**config.mk**
```make
export PLATFORM = asap7
export DESIGN_NAME = mcycle_ctrl_flat
export DESIGN_NICKNAME = d
export VERILOG_FILES = /design/src/rtl/mcycle_ctrl_pkg.sv /design/src/rtl/mcycle_ctrl_if.sv /design/src/rtl/mcycle_ctrl_decode.sv /design/src/rtl/mcycle_ctrl.sv /design/src/flat_wrapper.sv
export SDC_FILE = /design/constraint.sdc
export NUM_CORES = 1
export LEC_CHECK = 0
export BUFFER_PORTS_ARGS = -buffer_cell BUFx2_ASAP7_75t_R
export CORE_ASPECT_RATIO = 1.4
export CORE_UTILIZATION = 30
export CORNER = BC
export DETAILED_ROUTE_END_ITERATION = 8
export GPL_TIMING_DRIVEN = 0
export MAX_ROUTING_LAYER = M5
export SLEW_MARGIN = 0
export SYNTH_ARGS = -nofsm -noshare
export SYNTH_HDL_FRONTEND = slang
export SYNTH_SLANG_ARGS = --single-unit
```
**constraint.sdc**
```tcl
# times in ps, capacitances in fF
create_clock -name clk -period 190 [get_ports clk]
set_input_delay 9.5 -clock clk [delete_from_list [all_inputs] [get_ports clk]]
set_output_delay 9.5 -clock clk [all_outputs]
set_load 5 [all_outputs]
```
**src/rtl/mcycle_ctrl_pkg.sv**
```systemverilog
// Shared definitions for the multi-cycle MIPS control unit:
// state/class encodings, opcode/funct values and ALU op codes.
package mcycle_ctrl_pkg;

  typedef enum logic [2:0] {
    S_FETCH  = 3'd0,
    S_DECODE = 3'd1,
    S_EXEC   = 3'd2,
    S_MEM    = 3'd3,
    S_WB     = 3'd4,
    S_HALT   = 3'd5
  } state_e;

  typedef enum logic [3:0] {
    C_RALU = 4'd0,
    C_IALU = 4'd1,
    C_LW   = 4'd2,
    C_SW   = 4'd3,
    C_J    = 4'd4,
    C_JAL  = 4'd5,
    C_JR   = 4'd6,
    C_BEQ  = 4'd7,
    C_BAD  = 4'd8
  } cls_e;

  localparam logic [5:0] OP_RTYPE = 6'h00;
  localparam logic [5:0] OP_J     = 6'h02;
  localparam logic [5:0] OP_JAL   = 6'h03;
  localparam logic [5:0] OP_BEQ   = 6'h04;
  localparam logic [5:0] OP_ADDI  = 6'h08;
  localparam logic [5:0] OP_ADDIU = 6'h09;
  localparam logic [5:0] OP_ANDI  = 6'h0C;
  localparam logic [5:0] OP_ORI   = 6'h0D;
  localparam logic [5:0] OP_LUI   = 6'h0F;
  localparam logic [5:0] OP_LW    = 6'h23;
  localparam logic [5:0] OP_SW    = 6'h2B;

  localparam logic [5:0] FN_JR    = 6'h08;
  localparam logic [5:0] FN_ADD   = 6'h20;
  localparam logic [5:0] FN_ADDU  = 6'h21;
  localparam logic [5:0] FN_SUBU  = 6'h23;
  localparam logic [5:0] FN_AND   = 6'h24;
  localparam logic [5:0] FN_OR    = 6'h25;
  localparam logic [5:0] FN_SLT   = 6'h2A;

  localparam logic [5:0] ALU_NOP  = 6'h00;
  localparam logic [5:0] ALU_LUI  = 6'h0F;
  localparam logic [5:0] ALU_ADD  = 6'h20;
  localparam logic [5:0] ALU_ADDU = 6'h21;
  localparam logic [5:0] ALU_SUBU = 6'h23;
  localparam logic [5:0] ALU_AND  = 6'h24;
  localparam logic [5:0] ALU_OR   = 6'h25;
  localparam logic [5:0] ALU_SLT  = 6'h2A;

  typedef struct packed {
    cls_e       cls;
    logic [5:0] alu;
    logic       s_ext;
    logic       s_b;
  } dec_t;

  // Classes that finish in EXEC (control transfers).
  function automatic logic ends_in_exec(cls_e c);
    return (c == C_J) || (c == C_JAL) ||
           (c == C_JR) || (c == C_BEQ);
  endfunction

endpackage

```
**src/rtl/mcycle_ctrl_if.sv**
```systemverilog
// Instruction/data memory handshake bundle.
// master = control unit, slave = memory side.
interface mcycle_ctrl_if;
  logic imem_req;
  logic imem_ready;
  logic dmem_req;
  logic dmem_ready;
  logic mem_write;

  modport master (
    output imem_req,
    output dmem_req,
    output mem_write,
    input  imem_ready,
    input  dmem_ready
  );

  modport slave (
    input  imem_req,
    input  dmem_req,
    input  mem_write,
    output imem_ready,
    output dmem_ready
  );
endinterface

```
**src/rtl/mcycle_ctrl_decode.sv**
```systemverilog
// Combinational instruction classifier.
// Yields the class plus the EXEC-phase ALU/operand selects.
module mc_decode
  import mcycle_ctrl_pkg::*;
(
  input  logic [5:0] op_i,
  input  logic [5:0] funct_i,
  output dec_t       dec_o
);

  // Map opcode/funct onto class and EXEC selects.
  always_comb begin
    dec_o = '{cls: C_BAD, alu: ALU_NOP,
              s_ext: 1'b0, s_b: 1'b0};
    unique case (op_i)
      OP_RTYPE: begin
        dec_o.cls = C_RALU;
        unique case (funct_i)
          FN_ADDU: dec_o.alu = ALU_ADDU;
          FN_SUBU: dec_o.alu = ALU_SUBU;
          FN_ADD:  dec_o.alu = ALU_ADD;
          FN_AND:  dec_o.alu = ALU_AND;
          FN_OR:   dec_o.alu = ALU_OR;
          FN_SLT:  dec_o.alu = ALU_SLT;
          FN_JR:   dec_o.cls = C_JR;
          default: dec_o.cls = C_BAD;
        endcase
      end
      OP_ADDI: dec_o = '{C_IALU, ALU_ADD, 1'b1, 1'b1};
      OP_ADDIU: dec_o = '{C_IALU, ALU_ADDU, 1'b1, 1'b1};
      OP_ANDI: dec_o = '{C_IALU, ALU_AND, 1'b0, 1'b1};
      OP_ORI:  dec_o = '{C_IALU, ALU_OR, 1'b0, 1'b1};
      OP_LUI:  dec_o = '{C_IALU, ALU_LUI, 1'b0, 1'b1};
      OP_LW:   dec_o = '{C_LW, ALU_ADDU, 1'b1, 1'b1};
      OP_SW:   dec_o = '{C_SW, ALU_ADDU, 1'b1, 1'b1};
      OP_J:    dec_o.cls = C_J;
      OP_JAL:  dec_o.cls = C_JAL;
      OP_BEQ:  dec_o = '{C_BEQ, ALU_SUBU, 1'b1, 1'b0};
      default: dec_o.cls = C_BAD;
    endcase
  end

endmodule

```
**src/rtl/mcycle_ctrl.sv**
```systemverilog
// Multi-cycle MIPS control FSM with memory wait timeout.
// Outputs are decoded combinationally from the current state.
module mcycle_ctrl
  import mcycle_ctrl_pkg::*;
#(
  parameter int MEM_TIMEOUT = 16
) (
  input  logic        clk,
  input  logic        rst,
  input  logic [31:0] instruction,
  input  logic        zero,
  mcycle_ctrl_if.master mem,
  output logic        pc_write,
  output logic        ir_write,
  output logic [5:0]  alu_ctrl,
  output logic        s_ext,
  output logic        s_b,
  output logic        reg_write,
  output logic [1:0]  s_num_write,
  output logic [1:0]  s_data_write,
  output logic [1:0]  s_npc,
  output logic        retire,
  output logic        fault,
  output logic [2:0]  state
);

  localparam int CW = $clog2(MEM_TIMEOUT + 1);
  localparam logic [CW-1:0] LAST =
    CW'(MEM_TIMEOUT - 1);

  state_e        state_q, state_d;
  dec_t          dec_q, dec_d, dec_w;
  logic [CW-1:0] cnt_q, cnt_d;
  logic          fault_q, fault_d;
  logic          unused_bits;

  assign unused_bits = ^instruction[25:6];

  mc_decode u_dec (
    .op_i    (instruction[31:26]),
    .funct_i (instruction[5:0]),
    .dec_o   (dec_w)
  );

  // Next state, wait counter and sticky fault.
  always_comb begin
    state_d = state_q;
    dec_d   = dec_q;
    cnt_d   = '0;
    fault_d = fault_q;
    unique case (state_q)
      S_FETCH: begin
        if (mem.imem_ready) begin
          state_d = S_DECODE;
        end else if (cnt_q == LAST) begin
          state_d = S_HALT;
          fault_d = 1'b1;
        end else begin
          cnt_d = cnt_q + CW'(1);
        end
      end
      S_DECODE: begin
        dec_d = dec_w;
        if (dec_w.cls == C_BAD) begin
          state_d = S_HALT;
          fault_d = 1'b1;
        end else begin
          state_d = S_EXEC;
        end
      end
      S_EXEC: begin
        unique case (dec_q.cls)
          C_RALU, C_IALU: state_d = S_WB;
          C_LW, C_SW:     state_d = S_MEM;
          default:        state_d = S_FETCH;
        endcase
      end
      S_MEM: begin
        if (mem.dmem_ready) begin
          state_d = (dec_q.cls == C_SW) ?
                    S_FETCH : S_WB;
        end else if (cnt_q == LAST) begin
          state_d = S_HALT;
          fault_d = 1'b1;
        end else begin
          cnt_d = cnt_q + CW'(1);
        end
      end
      S_WB:   state_d = S_FETCH;
      S_HALT: state_d = S_HALT;
      default: begin
        state_d = S_HALT;
        fault_d = 1'b1;
      end
    endcase
  end

  // State, decoded class, counter and fault registers.
  always_ff @(posedge clk or posedge rst) begin
    if (rst) begin
      state_q <= S_FETCH;
      dec_q   <= '0;
      cnt_q   <= '0;
      fault_q <= 1'b0;
    end else begin
      state_q <= state_d;
      dec_q   <= dec_d;
      cnt_q   <= cnt_d;
      fault_q <= fault_d;
    end
  end

  // Datapath controls decoded from the current state.
  always_comb begin
    mem.imem_req  = 1'b0;
    mem.dmem_req  = 1'b0;
    mem.mem_write = 1'b0;
    pc_write      = 1'b0;
    ir_write      = 1'b0;
    alu_ctrl      = ALU_NOP;
    s_ext         = 1'b0;
    s_b           = 1'b0;
    reg_write     = 1'b0;
    s_num_write   = 2'b00;
    s_data_write  = 2'b00;
    s_npc         = 2'b00;
    retire        = 1'b0;
    unique case (state_q)
      S_FETCH: begin
        mem.imem_req = 1'b1;
        if (mem.imem_ready) begin
          ir_write = 1'b1;
          pc_write = 1'b1;
        end
      end
      S_EXEC: begin
        alu_ctrl = dec_q.alu;
        s_ext    = dec_q.s_ext;
        s_b      = dec_q.s_b;
        retire   = ends_in_exec(dec_q.cls);
        unique case (dec_q.cls)
          C_J: begin
            pc_write = 1'b1;
            s_npc    = 2'b01;
          end
          C_JR: begin
            pc_write = 1'b1;
            s_npc    = 2'b10;
          end
          C_JAL: begin
            pc_write     = 1'b1;
            s_npc        = 2'b01;
            reg_write    = 1'b1;
            s_num_write  = 2'b10;
            s_data_write = 2'b10;
          end
          C_BEQ: begin
            pc_write = zero;
            s_npc    = 2'b11;
          end
          default: ;
        endcase
      end
      S_MEM: begin
        mem.dmem_req  = 1'b1;
        mem.mem_write = (dec_q.cls == C_SW);
        retire = mem.dmem_ready &&
                 (dec_q.cls == C_SW);
      end
      S_WB: begin
        reg_write = 1'b1;
        retire    = 1'b1;
        if (dec_q.cls == C_RALU)
          s_num_write = 2'b01;
        if (dec_q.cls == C_LW)
          s_data_write = 2'b01;
      end
      default: ;
    endcase
  end

  assign fault = fault_q;
  assign state = state_q;

endmodule

```
**src/flat_wrapper.sv**
```systemverilog
// flat-port wrapper written by rule: the top's interface ports become plain ports
module mcycle_ctrl_flat import mcycle_ctrl_pkg::*;
#(
  parameter int MEM_TIMEOUT = 16
)
  (clk, rst, instruction, zero, pc_write, ir_write, alu_ctrl, s_ext, s_b, reg_write, s_num_write, s_data_write, s_npc, retire, fault, state, mem_imem_req, mem_dmem_req, mem_mem_write, mem_imem_ready, mem_dmem_ready);
  mcycle_ctrl_if mem_i ();
  input  logic clk;
  input  logic rst;
  input  logic [31:0] instruction;
  input  logic zero;
  output logic pc_write;
  output logic ir_write;
  output logic [5:0] alu_ctrl;
  output logic s_ext;
  output logic s_b;
  output logic reg_write;
  output logic [1:0] s_num_write;
  output logic [1:0] s_data_write;
  output logic [1:0] s_npc;
  output logic retire;
  output logic fault;
  output logic [2:0] state;
  output wire logic [$bits(mem_i.imem_req)-1:0] mem_imem_req;
  output wire logic [$bits(mem_i.dmem_req)-1:0] mem_dmem_req;
  output wire logic [$bits(mem_i.mem_write)-1:0] mem_mem_write;
  input wire logic [$bits(mem_i.imem_ready)-1:0] mem_imem_ready;
  input wire logic [$bits(mem_i.dmem_ready)-1:0] mem_dmem_ready;
  assign mem_imem_req = mem_i.imem_req;
  assign mem_dmem_req = mem_i.dmem_req;
  assign mem_mem_write = mem_i.mem_write;
  assign mem_i.imem_ready = mem_imem_ready;
  assign mem_i.dmem_ready = mem_dmem_ready;
  mcycle_ctrl #(.MEM_TIMEOUT(MEM_TIMEOUT)) u_core (.clk(clk), .rst(rst), .instruction(instruction), .zero(zero), .mem(mem_i), .pc_write(pc_write), .ir_write(ir_write), .alu_ctrl(alu_ctrl), .s_ext(s_ext), .s_b(s_b), .reg_write(reg_write), .s_num_write(s_num_write), .s_data_write(s_data_write), .s_npc(s_npc), .retire(retire), .fault(fault), .state(state));
endmodule
```
-- Word-level counts from Yosys, hierarchy flattened
Cells that the tools add are included.
- flip-flop bits (word level): 21
- input bits: 37
- output and inout port bits: 25
- logic and storage cells: 102
- add/subtract/negate cells: 1
- equal/unequal tests: 34
- multiplexer cells: 41
- bitwise logic cells: 1
- reductions and logical operators: 18
- operators by type and width (kind ; number):
    6-bit == test, second input constant ; 8
    6-bit one-hot mux with 7 select lines ; 1
    6-bit by 4-bit == test with 1-bit output, second input constant ; 6
    6-bit one-hot mux with 6 select lines ; 1
    4-bit one-hot mux with 7 select lines ; 1
    4-bit by 3-bit == test with 1-bit output, second input constant ; 4
    3-bit 2-to-1 mux ; 5
    5-bit 2-to-1 mux ; 3
    3-bit one-hot mux with 5 select lines ; 1
    1-bit 2-to-1 mux ; 14
    6-bit by 2-bit == test with 1-bit output, second input constant ; 2
    2-bit one-hot mux with 3 select lines ; 2
    3-bit OR reduction ; 4
    5-bit one-hot mux with 2 select lines ; 1
    4-bit by 2-bit == test with 1-bit output, second input constant ; 2
    2-bit one-hot mux with 2 select lines ; 2
    4-bit one-hot mux with 2 select lines ; 1
    3-bit by 2-bit == test with 1-bit output, second input constant ; 2
    3-bit == test, second input constant ; 2
    6-bit by 3-bit == test with 1-bit output, second input constant ; 1
    6-bit logical NOT ; 1
    6-bit 2-to-1 mux ; 1
    1-bit one-hot mux with 2 select lines ; 3
    3-bit one-hot mux with 2 select lines ; 1
    other kinds (20) ; 26

-- Longest topological paths before layout
Gate-level depths: netlist of the first run.
- word-level depth: 7
- depth in mapped cells: 6
- depth with buffers taken out: 5

-- Hierarchy
Synthesis of the first run repeated with hierarchy kept, for this count alone.
- cell total of the unflattened synthesis: 207
- area, all modules: 26.302 µm²
- modules (own cells, without submodules) (module ; instances ; cells each ; area an instance (µm²) ; sequential area each (µm²)):
    mcycle_ctrl ; 1 ; 129 ; 18.706 ; 7.961
    mc_decode ; 1 ; 78 ; 7.596 ; 0.000

-- Worst setup path before layout of the first run
Ideal clock, no wire load.
- kind: reg2out
- start point: register u_core.state_q[0] (netlist: u_core.state[0])
- end point: output retire
- data arrival time: 191.9 ps
- data required time: 180.5 ps
- setup slack: -11.4 ps
- stages on the path, launching flop included: 5
- buffers on the path: 0
- cells stage by stage: DFFASRHQNx1 -> INVx1 -> AND3x1 -> AND3x1 -> AO21x1
- word-level cells in the longest chain between the ends: 2
- elaborated cells on any way between the ends: 4
- those cells by class: 3 x eq/ne; 1 x mux
- ends and longest elaborated chain (what ; line ; text):
    start: declaration ; mcycle_ctrl.sv:31 ; state_e state_q, state_d;
    start signal: assignment ; mcycle_ctrl.sv:106 ; state_q <= state_d;
    3-bit == test / 3-bit by 2-bit == test with 1-bit output (equally long branches) ; mcycle_ctrl.sv:128 ; unique case (state_q)
    1-bit one-hot mux with 3 select lines (*) ; mcycle_ctrl.sv:128 ;
    end: declaration ; flat_wrapper.sv:21 ; output logic retire;
Every way passes the cells marked *; elsewhere a longest branch is shown, timed or not.

-- Worst setup path after layout of the first run
- start point: register u_core.state_q[2] (netlist: u_core.state[2])
- end point: output reg_write
- word-level cells in the longest chain between the ends: 2
- elaborated cells on any way between the ends: 3
- those cells by class: 2 x eq/ne; 1 x mux
- ends and longest elaborated chain (what ; line ; text):
    3-bit == test / 3-bit by 2-bit == test with 1-bit output (equally long branches) ; mcycle_ctrl.sv:128 ;
    1-bit one-hot mux with 2 select lines (*) ; mcycle_ctrl.sv:128 ;
    end: declaration ; flat_wrapper.sv:17 ; output logic reg_write;
Marks and branches as above.

==> results of run 1 <==
## how the worst min path moves through the flow
stage | cells past startpoint | end | slack, ps | start
floorplan | 2 | u_core.dec_q[8] | 17 | instruction[30]
global placement | 3 | u_core.dec_q[8] | 34 | instruction[30]
detailed placement | 3 | u_core.dec_q[8] | 34 | instruction[30]
CTS | 2 | u_core.cnt_q[0] | 3 | rst
global route | 2 | u_core.cnt_q[0] | 5 | rst
finish | 2 | u_core.cnt_q[2] | 2 | rst
## flip-flops by register name (all words and copies together) (netlist names)
register      count
u_core.fault      1
u_core.dec_q     11
u_core.cnt_q      5
u_core.state      3
## cells by family after synthesis
logic type	share of synthesized area, %
simple gates	30.2
compound gates	26.9
buf+inv	7.98
xor+xnor	0.714
other cells	0.389
flops	33.7
## placed cells by master, fill, tap and decap left out, types with 3 or more instances in the layout
master	synthesis	layout
AO21x1	16	16
AND3x4	0	3
OA211x2	4	4
AOI22x1	6	6
BUFx6f	1	9
NAND2x1	8	7
NOR2x1	14	14
OR3x1	11	10
OA21x2	5	5
AO221x1	3	3
BUFx3	1	23
DFFASRHQNx1	20	20
BUFx2	8	31
OR4x1	5	5
OAI21x1	4	4
TIEHIx1	1	20
OR2x2	7	7
INVx1	21	20
AND2x2	7	5
AND3x1	18	14
AOI21x1	7	7
## worst max-delay path, cell delays in order, from the launching register on
cell and delay [ps]:
DFFASRHQNx1 49, BUFx6f 17, AND3x4 20, AND3x4 21, AND3x4 21, OR2x2 17
BUFx6f 14
## per-stage QoR
stage | TNS, ps | util (%)
after floorplan | -0.720 | -
after global placement | -1.95 | 39.1
after detailed placement | -1.32 | 39.1
after CTS | -120 | 42.6
after global routing | -214 | 42.8
final | -130 | 42.8
## Yosys cell counts (all sizes together)
cell / count
AND2: 7
AND3: 18
AND4: 1
AO21: 16
AO211: 1
AO22: 2
AO221: 3
AO32: 2
AO33: 1
AOI21: 7
AOI22: 6
AOI221: 1
BUF: 10
DFFASRHQN: 20
INV: 22
NAND2: 8
NOR2: 15
OA21: 5
OA211: 4
OAI21: 4
OR2: 7
OR3: 11
OR4: 6
OR5: 2
TIEHI: 1
TIELO: 1
XOR2: 1
## timing repair
action                                  CTS  global route
hold buffers                              2             0
setup buffers                            12             1
pin swaps                                 7             2
endpoints found under the setup margin   17            19
gates resized for setup                  36             5
endpoints found under the hold margin     3             0
## where the power goes
| group | internal (mW) | switching (mW) | total, mW |
|---|---|---|---|
| registers | 0.228 | 0.0611 | 0.290 |
| clock network | 0.0217 | 0.0472 | 0.0689 |
| logic | 0.265 | 0.300 | 0.564 |
## cell type report
type / instances / area [um2]
fill: 397 / 41.4
buffer: 8 / 0.744
tie: 21 / 0.919
timing repair buffer: 53 / 4.74
sequential: 20 / 7.58
clock buffer: 3 / 0.219
inverter: 22 / 1.01
tap: 74 / 2.16
multi-input combinational: 128 / 13.6
## metal layers
layer | vias to the layer above | part of all wire (%) | track usage, %
M2 | 1039 | 36 | 11.2
M7 | - | 0 | -
M3 | 98 | 55 | 12.7
M4 | 26 | 5.3 | 1.18
M5 | 0 | 3.5 | 1.84
M1 | 766 | - | -
M6 | 0 | 0 | -
==> qor.csv, run 1 <==
metric;value;unit
H-tree depth;1;
final slew viol count;0;
Synth warnings;1;
M4 WL;27;um
CTS Root Cell;BUFx2;
Synth area leaders;DFFASRHQNx1 (34%), AND3x1 (7.0%), AO21x1 (6.2%), NOR2x1 (5.5%), OR3x1 (4.3%);
Inst Count DP;313;
Critical Path End;reg_write;
Core Footprint;72.3;um2
Syn Area/Cell;0.123;um2
routed wire length;513;um
Post-Syn Area;22.5;um2
crit path launch type;flip-flop;
fin area;30.9;um2
Worst Path Required;181;ps
Max rail drop VDD;5.52;mV
dpl hpwl;407;um
global placement routability congestion;0.576;
First DRT Iteration DRCs;19;
Synth Register Bits;20;
worst-skew pair later-pin latency;33;ps
crit path from;u_core.state[2];
Final #Nets;294;
global route total overflow;0;
top-level I/O count;62;
vias per cell;5.86;
final hold slack;1.81;ps
pin count of the biggest net entering global routing;21;
failing checks;negative setup slack;
Layout Cells excl Fill;329;
Layout area overhead;37.6;%
global-route wire length before repair;839;um
DR vias;1929;
CTS Sinks;20;
Routed wire per std cell;1.56;um
Worst Skew;2.34;ps
routed length on M3;282;um
Initial DRT Pass Iterations;2;
pwr dens;29800;mW/mm2
CTS tree;done;
clk slew on worst S/H paths;24;ps
MaxCap Viol Count;0;
worst reg2reg startpoint;u_core.state[1];
final setup margin;-14.2;ps
crit path max fanout;3;
status;finished, violations left;
Ant. Diodes;0;
port bufs;38;
num rows;37;
Distinct cells, synth;32;
fraction of layout instances using a drive strength above 1;39.2;%
crit path DAT;195;ps
Synth top area share;33.7;%
final setup fails;16;
vias in the first global route;1918;
worst-case clock buffer depth;2;
placed cell areas;28.3;um2
reg-to-reg slack, setup;2;ps
Die ar.;114;um2
critical path class;flip-flop to primary output;
Num CTS Buffers;3;
RSZ-0062 raised after global routing;true;
worst slew pin tran;122;ps
antenna violation net count after detailed routing;0;
Synth Instances;182;
Fin. Hold Viols;0;
R2R depth;7;
Worst Setup End Kind;primary output;
Initial Util;31.1;%
Power, Total;0.923;mW
period utilization;107;%
Die Height;12.2;um
routed length on M2;184;um
pre-CTS setup slack;-1.04;ps
Global Route Usage Sum;7.30;%
Peak Freq;4.90;GHz
top cell type by total area after synthesis;DFFASRHQNx1;
worst hold path type;input pin to asynchronous set/reset pin;
Reg-to-Reg End;u_core.state[2];
relative slew slack;62.0;%
Die Width;9.31;um
Leakage;17.2;nW
post-synthesis sequential area ratio;33.7;%
DRC;0;
post-layout min period;204;ps
Note: power is estimated with default switching activity, not from simulation.
==> inputs of run 2 (changes only) <==
--- a/config.mk
+++ b/config.mk
@@ -7,11 +7,12 @@
 export LEC_CHECK = 0
 export BUFFER_PORTS_ARGS = -buffer_cell BUFx2_ASAP7_75t_R
 export CORE_ASPECT_RATIO = 1.4
-export CORE_UTILIZATION = 30
+export CORE_UTILIZATION = 51
 export CORNER = BC
 export DETAILED_ROUTE_END_ITERATION = 8
 export GPL_TIMING_DRIVEN = 0
 export MAX_ROUTING_LAYER = M5
+export PLACE_DENSITY = 0.81
 export SLEW_MARGIN = 0
 export SYNTH_ARGS = -nofsm -noshare
 export SYNTH_HDL_FRONTEND = slang
==> qor.csv, run 2 (synthesis gave the netlist of run 1 again) <==
metric;value;unit
Initial DRT Pass Iterations;2;
fin area;30.3;um2
Ant. Diodes;0;
crit path from;u_core.state[0];
Leakage;16.9;nW
Worst Path Required;181;ps
Core Footprint;42.0;um2
pwr dens;30300;mW/mm2
port bufs;38;
Crit path depth;6;
final setup fails;13;
global-route wire length before repair;779;um
period utilization;107;%
vias per cell;6.15;
commonest cells after routing, fill and taps aside;BUFx2 (33), INVx1 (20), DFFASRHQNx1 (20), TIEHIx1 (20), BUFx3 (19);
num rows;28;
Hold Path Origin;instruction[2];
antenna violation net count after detailed routing;0;
final hold slack;3.98;ps
Global Route Usage Sum;10.1;%
CTS tree;done;
pin count of the biggest net entering global routing;21;
final slew viol count;0;
vias in the first global route;1843;
Die ar.;75.0;um2
Routed wire per std cell;1.53;um
CTS Sinks;20;
MaxCap Viol Count;0;
Num CTS Buffers;3;
top-level I/O count;62;
crit path DAT;194;ps
post-layout min period;203;ps
DRC;0;
reg-to-reg slack, setup;1;ps
most used cell, CP;AND3x4;
Peak Freq;4.92;GHz
R2R depth;7;
Critical Path End;reg_write;
status;finished, violations left;
Slowest-stage cell, CP;DFFASRHQNx1;
Fin. Hold Viols;0;
fraction of layout instances using a drive strength above 1;39.4;%
worst-skew pair later-pin latency;35;ps
DR vias;1908;
clk slew on worst S/H paths;27;ps
final core utilization;72.1;%
Layout Cells excl Fill;310;
crit path max fanout;6;
relative slew slack;61.6;%
First DRT Iteration DRCs;48;
placed cell areas;27.7;um2
H-tree depth;1;
worst hold path type;input pin to flip-flop;
Inst Count DP;295;
Top reg by flops;u_core.dec_q;
WP buf/inv;2;
Worst Setup End Kind;primary output;
Max rail drop VDD;14.6;mV
final setup margin;-13.2;ps
worst reg2reg startpoint;u_core.state[1];
Initial Util;53.4;%
global route total overflow;0;
dpl hpwl;383;um
Worst Skew;3.04;ps
Layout fillers;240;
Reg-to-Reg End;u_core.state[2];
number of flip-flops in the largest register;11;
worst slew pin tran;123;ps
crit path launch type;flip-flop;
Die Height;9.85;um
most common cell after layout, fill and taps aside;BUFx2;
critical path class;flip-flop to primary output;
Crit path largest cell delay;46;ps
CTS Root Cell;BUFx2;
Die Width;7.61;um
global placement routability congestion;0.552;
failing checks;negative setup slack;
worst-case clock buffer depth;2;
routed wire length;473;um
CP top delay family;simple AND/OR/NAND/NOR gates;
RSZ-0062 raised after global routing;true;
CP Cell Sequence;BUFx6f > AND3x4 > AND3x4 > AND3x4 > OR2x2 > BUFx6f;
Final #Nets;292;
Layout area overhead;34.9;%
[run 2: cell count changes in the layout (fill, tap and decap cells not counted), sizes merged]
cell	delta
BUF	-2
INV	+1
[run 2: worst min-delay path by stage]
stage / to / slack, ps / cells after the start
after detailed placement: u_core.dec_q[8] / 34 / 3
after global routing: u_core.dec_q[4] / 4 / 4
final: u_core.dec_q[4] / 4 / 4
after global placement: u_core.dec_q[8] / 34 / 3
after floorplan: u_core.dec_q[8] / 17 / 2
after CTS: u_core.dec_q[4] / 3 / 4
[run 2: power breakdown]
group	internal [mW]	leakage, nW	total [mW]	switching, mW
clock network	0.0245	0.179	0.0773	0.0528
registers	0.229	2.27	0.295	0.0661
logic	0.252	14.5	0.547	0.295
[run 2: metal layers]
metal | vias to the layer above | routed length [um] | GRT usage, %
M6 | 0 | 0 | -
M5 | 0 | 19 | 2.87
M2 | 1034 | 148 | 14.2
M7 | - | 0 | -
M1 | 763 | - | -
M4 | 22 | 31 | 1.70
M3 | 89 | 273 | 18.3
[run 2: repair_timing]
| action | CTS | global route |
|---|---|---|
| endpoints found under the hold margin | 12 | 0 |
| hold buffers | 3 | 0 |
| setup buffers | 6 | 4 |
| endpoints found under the setup margin | 17 | 18 |
| gates cloned | 0 | 0 |
| gates resized for setup | 34 | 7 |
| pin swaps | 2 | 7 |
[run 2: area by class of cell]
type                    count  area [um2]  share of cell area, %
inverters                  22        1.01                   3.32
well taps                  56        1.63                   5.39
clock inverters             1      0.0729                  0.241
tie cells                  21       0.919                   3.03
clock buffers               3       0.219                  0.722
repair buffers             51        4.46                   14.7
multi-input cells         128        13.6                   44.9
plain buffers               8       0.816                   2.69
flip-flops and latches     20        7.58                   25.0
[run 2: through the flow]
stage,setup slack (ps),total power [mW],TNS [ps]
floorplan,-0.720,0.673,-0.720
global placement,-1.19,0.752,-1.52
detailed placement,-2.69,0.757,-4.58
CTS,-16.8,0.896,-145
global route,-18.9,0.948,-205
finish,-13.2,0.919,-129
[run 2: worst min-delay path, delay by kind of cell]
family | cells | cell delay [ps]
buffers and inverters | 2 | 21
AND/OR/NAND/NOR | 1 | 15
AO/OA/AOI/OAI | 1 | 8
==> inputs of run 3 (changes only) <==
--- a/config.mk
+++ b/config.mk
@@ -7,13 +7,15 @@
 export LEC_CHECK = 0
 export BUFFER_PORTS_ARGS = -buffer_cell BUFx2_ASAP7_75t_R
 export CORE_ASPECT_RATIO = 1.4
-export CORE_UTILIZATION = 51
+export CORE_UTILIZATION = 53
 export CORNER = BC
 export DETAILED_ROUTE_END_ITERATION = 8
 export GPL_TIMING_DRIVEN = 0
 export MAX_ROUTING_LAYER = M5
-export PLACE_DENSITY = 0.81
+export PLACE_DENSITY = 0.82
 export SLEW_MARGIN = 0
 export SYNTH_ARGS = -nofsm -noshare
 export SYNTH_HDL_FRONTEND = slang
+export SYNTH_HIERARCHICAL = 1
+export SYNTH_MINIMUM_KEEP_SIZE = 0
 export SYNTH_SLANG_ARGS = --single-unit
==> qor.csv, run 3 <==
metric;value;unit
status;finished, violations left;
failing checks;negative setup slack;
Routed wire per std cell;1.62;um
fin area;35.9;um2
Syn Area/Cell;0.127;um2
relative slew slack;59.3;%
final slew viol count;0;
Initial DRT Pass Iterations;3;
Worst Setup End Kind;primary output;
Worst Path Required;181;ps
Fin. Hold Viols;0;
Layout area overhead;36.4;%
worst hold path type;input pin to asynchronous set/reset pin;
period utilization;102;%
final setup fails;14;
Peak Freq;5.14;GHz
Synth top area share;30.3;%
fraction of layout instances using a drive strength above 1;50.5;%
final core utilization;75.2;%
worst-skew pair later-pin latency;35;ps
commonest cells after routing, fill and taps aside;BUFx2 (34), BUFx3 (28), OA21x2 (21), DFFASRHQNx1 (21), TIEHIx1 (21);
CTS tree;done;
crit path from;u_core/state[1];
most common cell after layout, fill and taps aside;BUFx2;
vias per cell;6.10;
M4 WL;32;um
setup TNS;-25.3;ps
antenna violation net count after detailed routing;0;
final hold slack;2.54;ps
post-layout min period;194;ps
Worst Skew;4.16;ps
Leakage;24.9;nW
worst slew pin tran;130;ps
top post-synthesis cells by count;DFFASRHQNx1 (21), OA21x2 (21), INVx1 (20);
final setup margin;-4.38;ps
routed length on M2;183;um
Final #Nets;333;
Inst Count DP;327;
global placement routability congestion;0.562;
top-level I/O count;62;
Core Footprint;47.7;um2
MaxCap Viol Count;0;
number of flip-flops in the largest register;12;
First DRT Iteration DRCs;20;
routed wire length;576;um
crit path max fanout;6;
Synth warnings;34;
Initial Util;55.2;%
dpl hpwl;420;um
Ant. Diodes;0;
Die ar.;82.2;um2
Post-synth ARST share;100;%
num rows;30;
worst reg2reg startpoint;u_core/state[0];
Post-Syn Area;26.3;um2
critical path class;flip-flop to primary output;
H-tree depth;1;
Die Height;10.3;um
Top FF cell, synth;DFFASRHQNx1;
CTS Sinks;21;
port bufs;40;
Top reg by flops;u_core/dec_q;
placed cell areas;32.0;um2
Die Width;7.95;um
Max rail drop VDD;4.39;mV
pre-CTS setup slack;-24.7;ps
Layout Cells excl Fill;355;
Synth Register Bits;21;
crit path DAT;185;ps
Distinct cells, synth;48;
DR vias;2164;
pin count of the biggest net entering global routing;22;
top cell type by total area after synthesis;DFFASRHQNx1;
Global Route Usage Sum;11.2;%
routed length on M3;343;um
crit path launch type;flip-flop;
Synth Instances;207;
DRC;0;
pwr dens;6730;mW/mm2
post-synthesis sequential area ratio;30.3;%
Num CTS Buffers;3;
Synth area leaders;DFFASRHQNx1 (30%), OA21x2 (8.1%), NAND2x1 (6.3%), AND3x1 (4.3%), NOR2x1 (3.7%);
CTS Root Cell;BUFx2;
vias in the first global route;2114;
global route total overflow;0;
global-route wire length before repair;916;um
clk slew on worst S/H paths;28;ps
Power, Total;0.241;mW
top sig layer;M5;
RSZ-0062 raised after global routing;true;
worst-case clock buffer depth;2;
[run 3: timing repair]
action                                 4_1_cts  5_1_grt
setup buffers                               18        3
setup endpoints to repair                   11       23
hold buffers                                 2        0
pin swaps                                    5        4
gates resized for setup                     30       19
endpoints found under the hold margin        7        0
cloned                                       0        1
[run 3: layout make-up]
| type | count | area [um2] |
|---|---|---|
| Sequential cell | 21 | 7.96 |
| Inverter | 24 | 1.24 |
| Tie cell | 22 | 0.962 |
| Tap cell | 60 | 1.75 |
| Timing Repair Buffer | 64 | 5.82 |
| Multi-Input combinational cell | 145 | 15.8 |
| Buffer | 15 | 2.00 |
| Fill cell | 268 | 11.8 |
| Clock buffer | 4 | 0.292 |
[run 3: routing by layer]
metal  GRT usage (%)  vias to the layer above
M1                 -                      876
M2              16.3                     1150
M3              20.9                      118
M4              1.11                       20
M5              2.40                        0
M6                 -                        0
M7                 -                        -
[run 3: path summary, 6_finish.rpt]
kind	to	slack [ps]	cells after the start
setup / recovery	reg_write	-4	6
setup reg to reg	u_core/dec_q[5]	6	8
min in group clk	u_core/dec_q[1]	7	4
hold / removal	u_core/cnt_q[3]	3	2
max in group asynchronous	u_core/dec_q[2]	166	2
hold reg to reg	u_core/fault	38	1
[run 3: worst max-delay path, stage by stage, from the launching register on]
cell,delay [ps]
DFFASRHQNx1,46
BUFx6f,18
INVx6,7
AND5x2,27
AND3x4,21
OR2x2,15
BUFx6f,13
[run 3: cells by family after synthesis]
logic type / share of synthesized area (%)
xor gates and xnor gates: 1.83
other: 0.333
DFF: 30.3
AOI/OAI and AO/OA: 22.2
and+or+nand+nor: 34.1
buffers and inverters: 11.3
[run 3: where the power goes]
part           internal (mW)  leakage, nW  switching, mW
Sequential            0.0961         2.18              0
Clock                 0.0283        0.174         0.0512
Combinational         0.0288         22.5         0.0369
Total                  0.153         24.9         0.0881
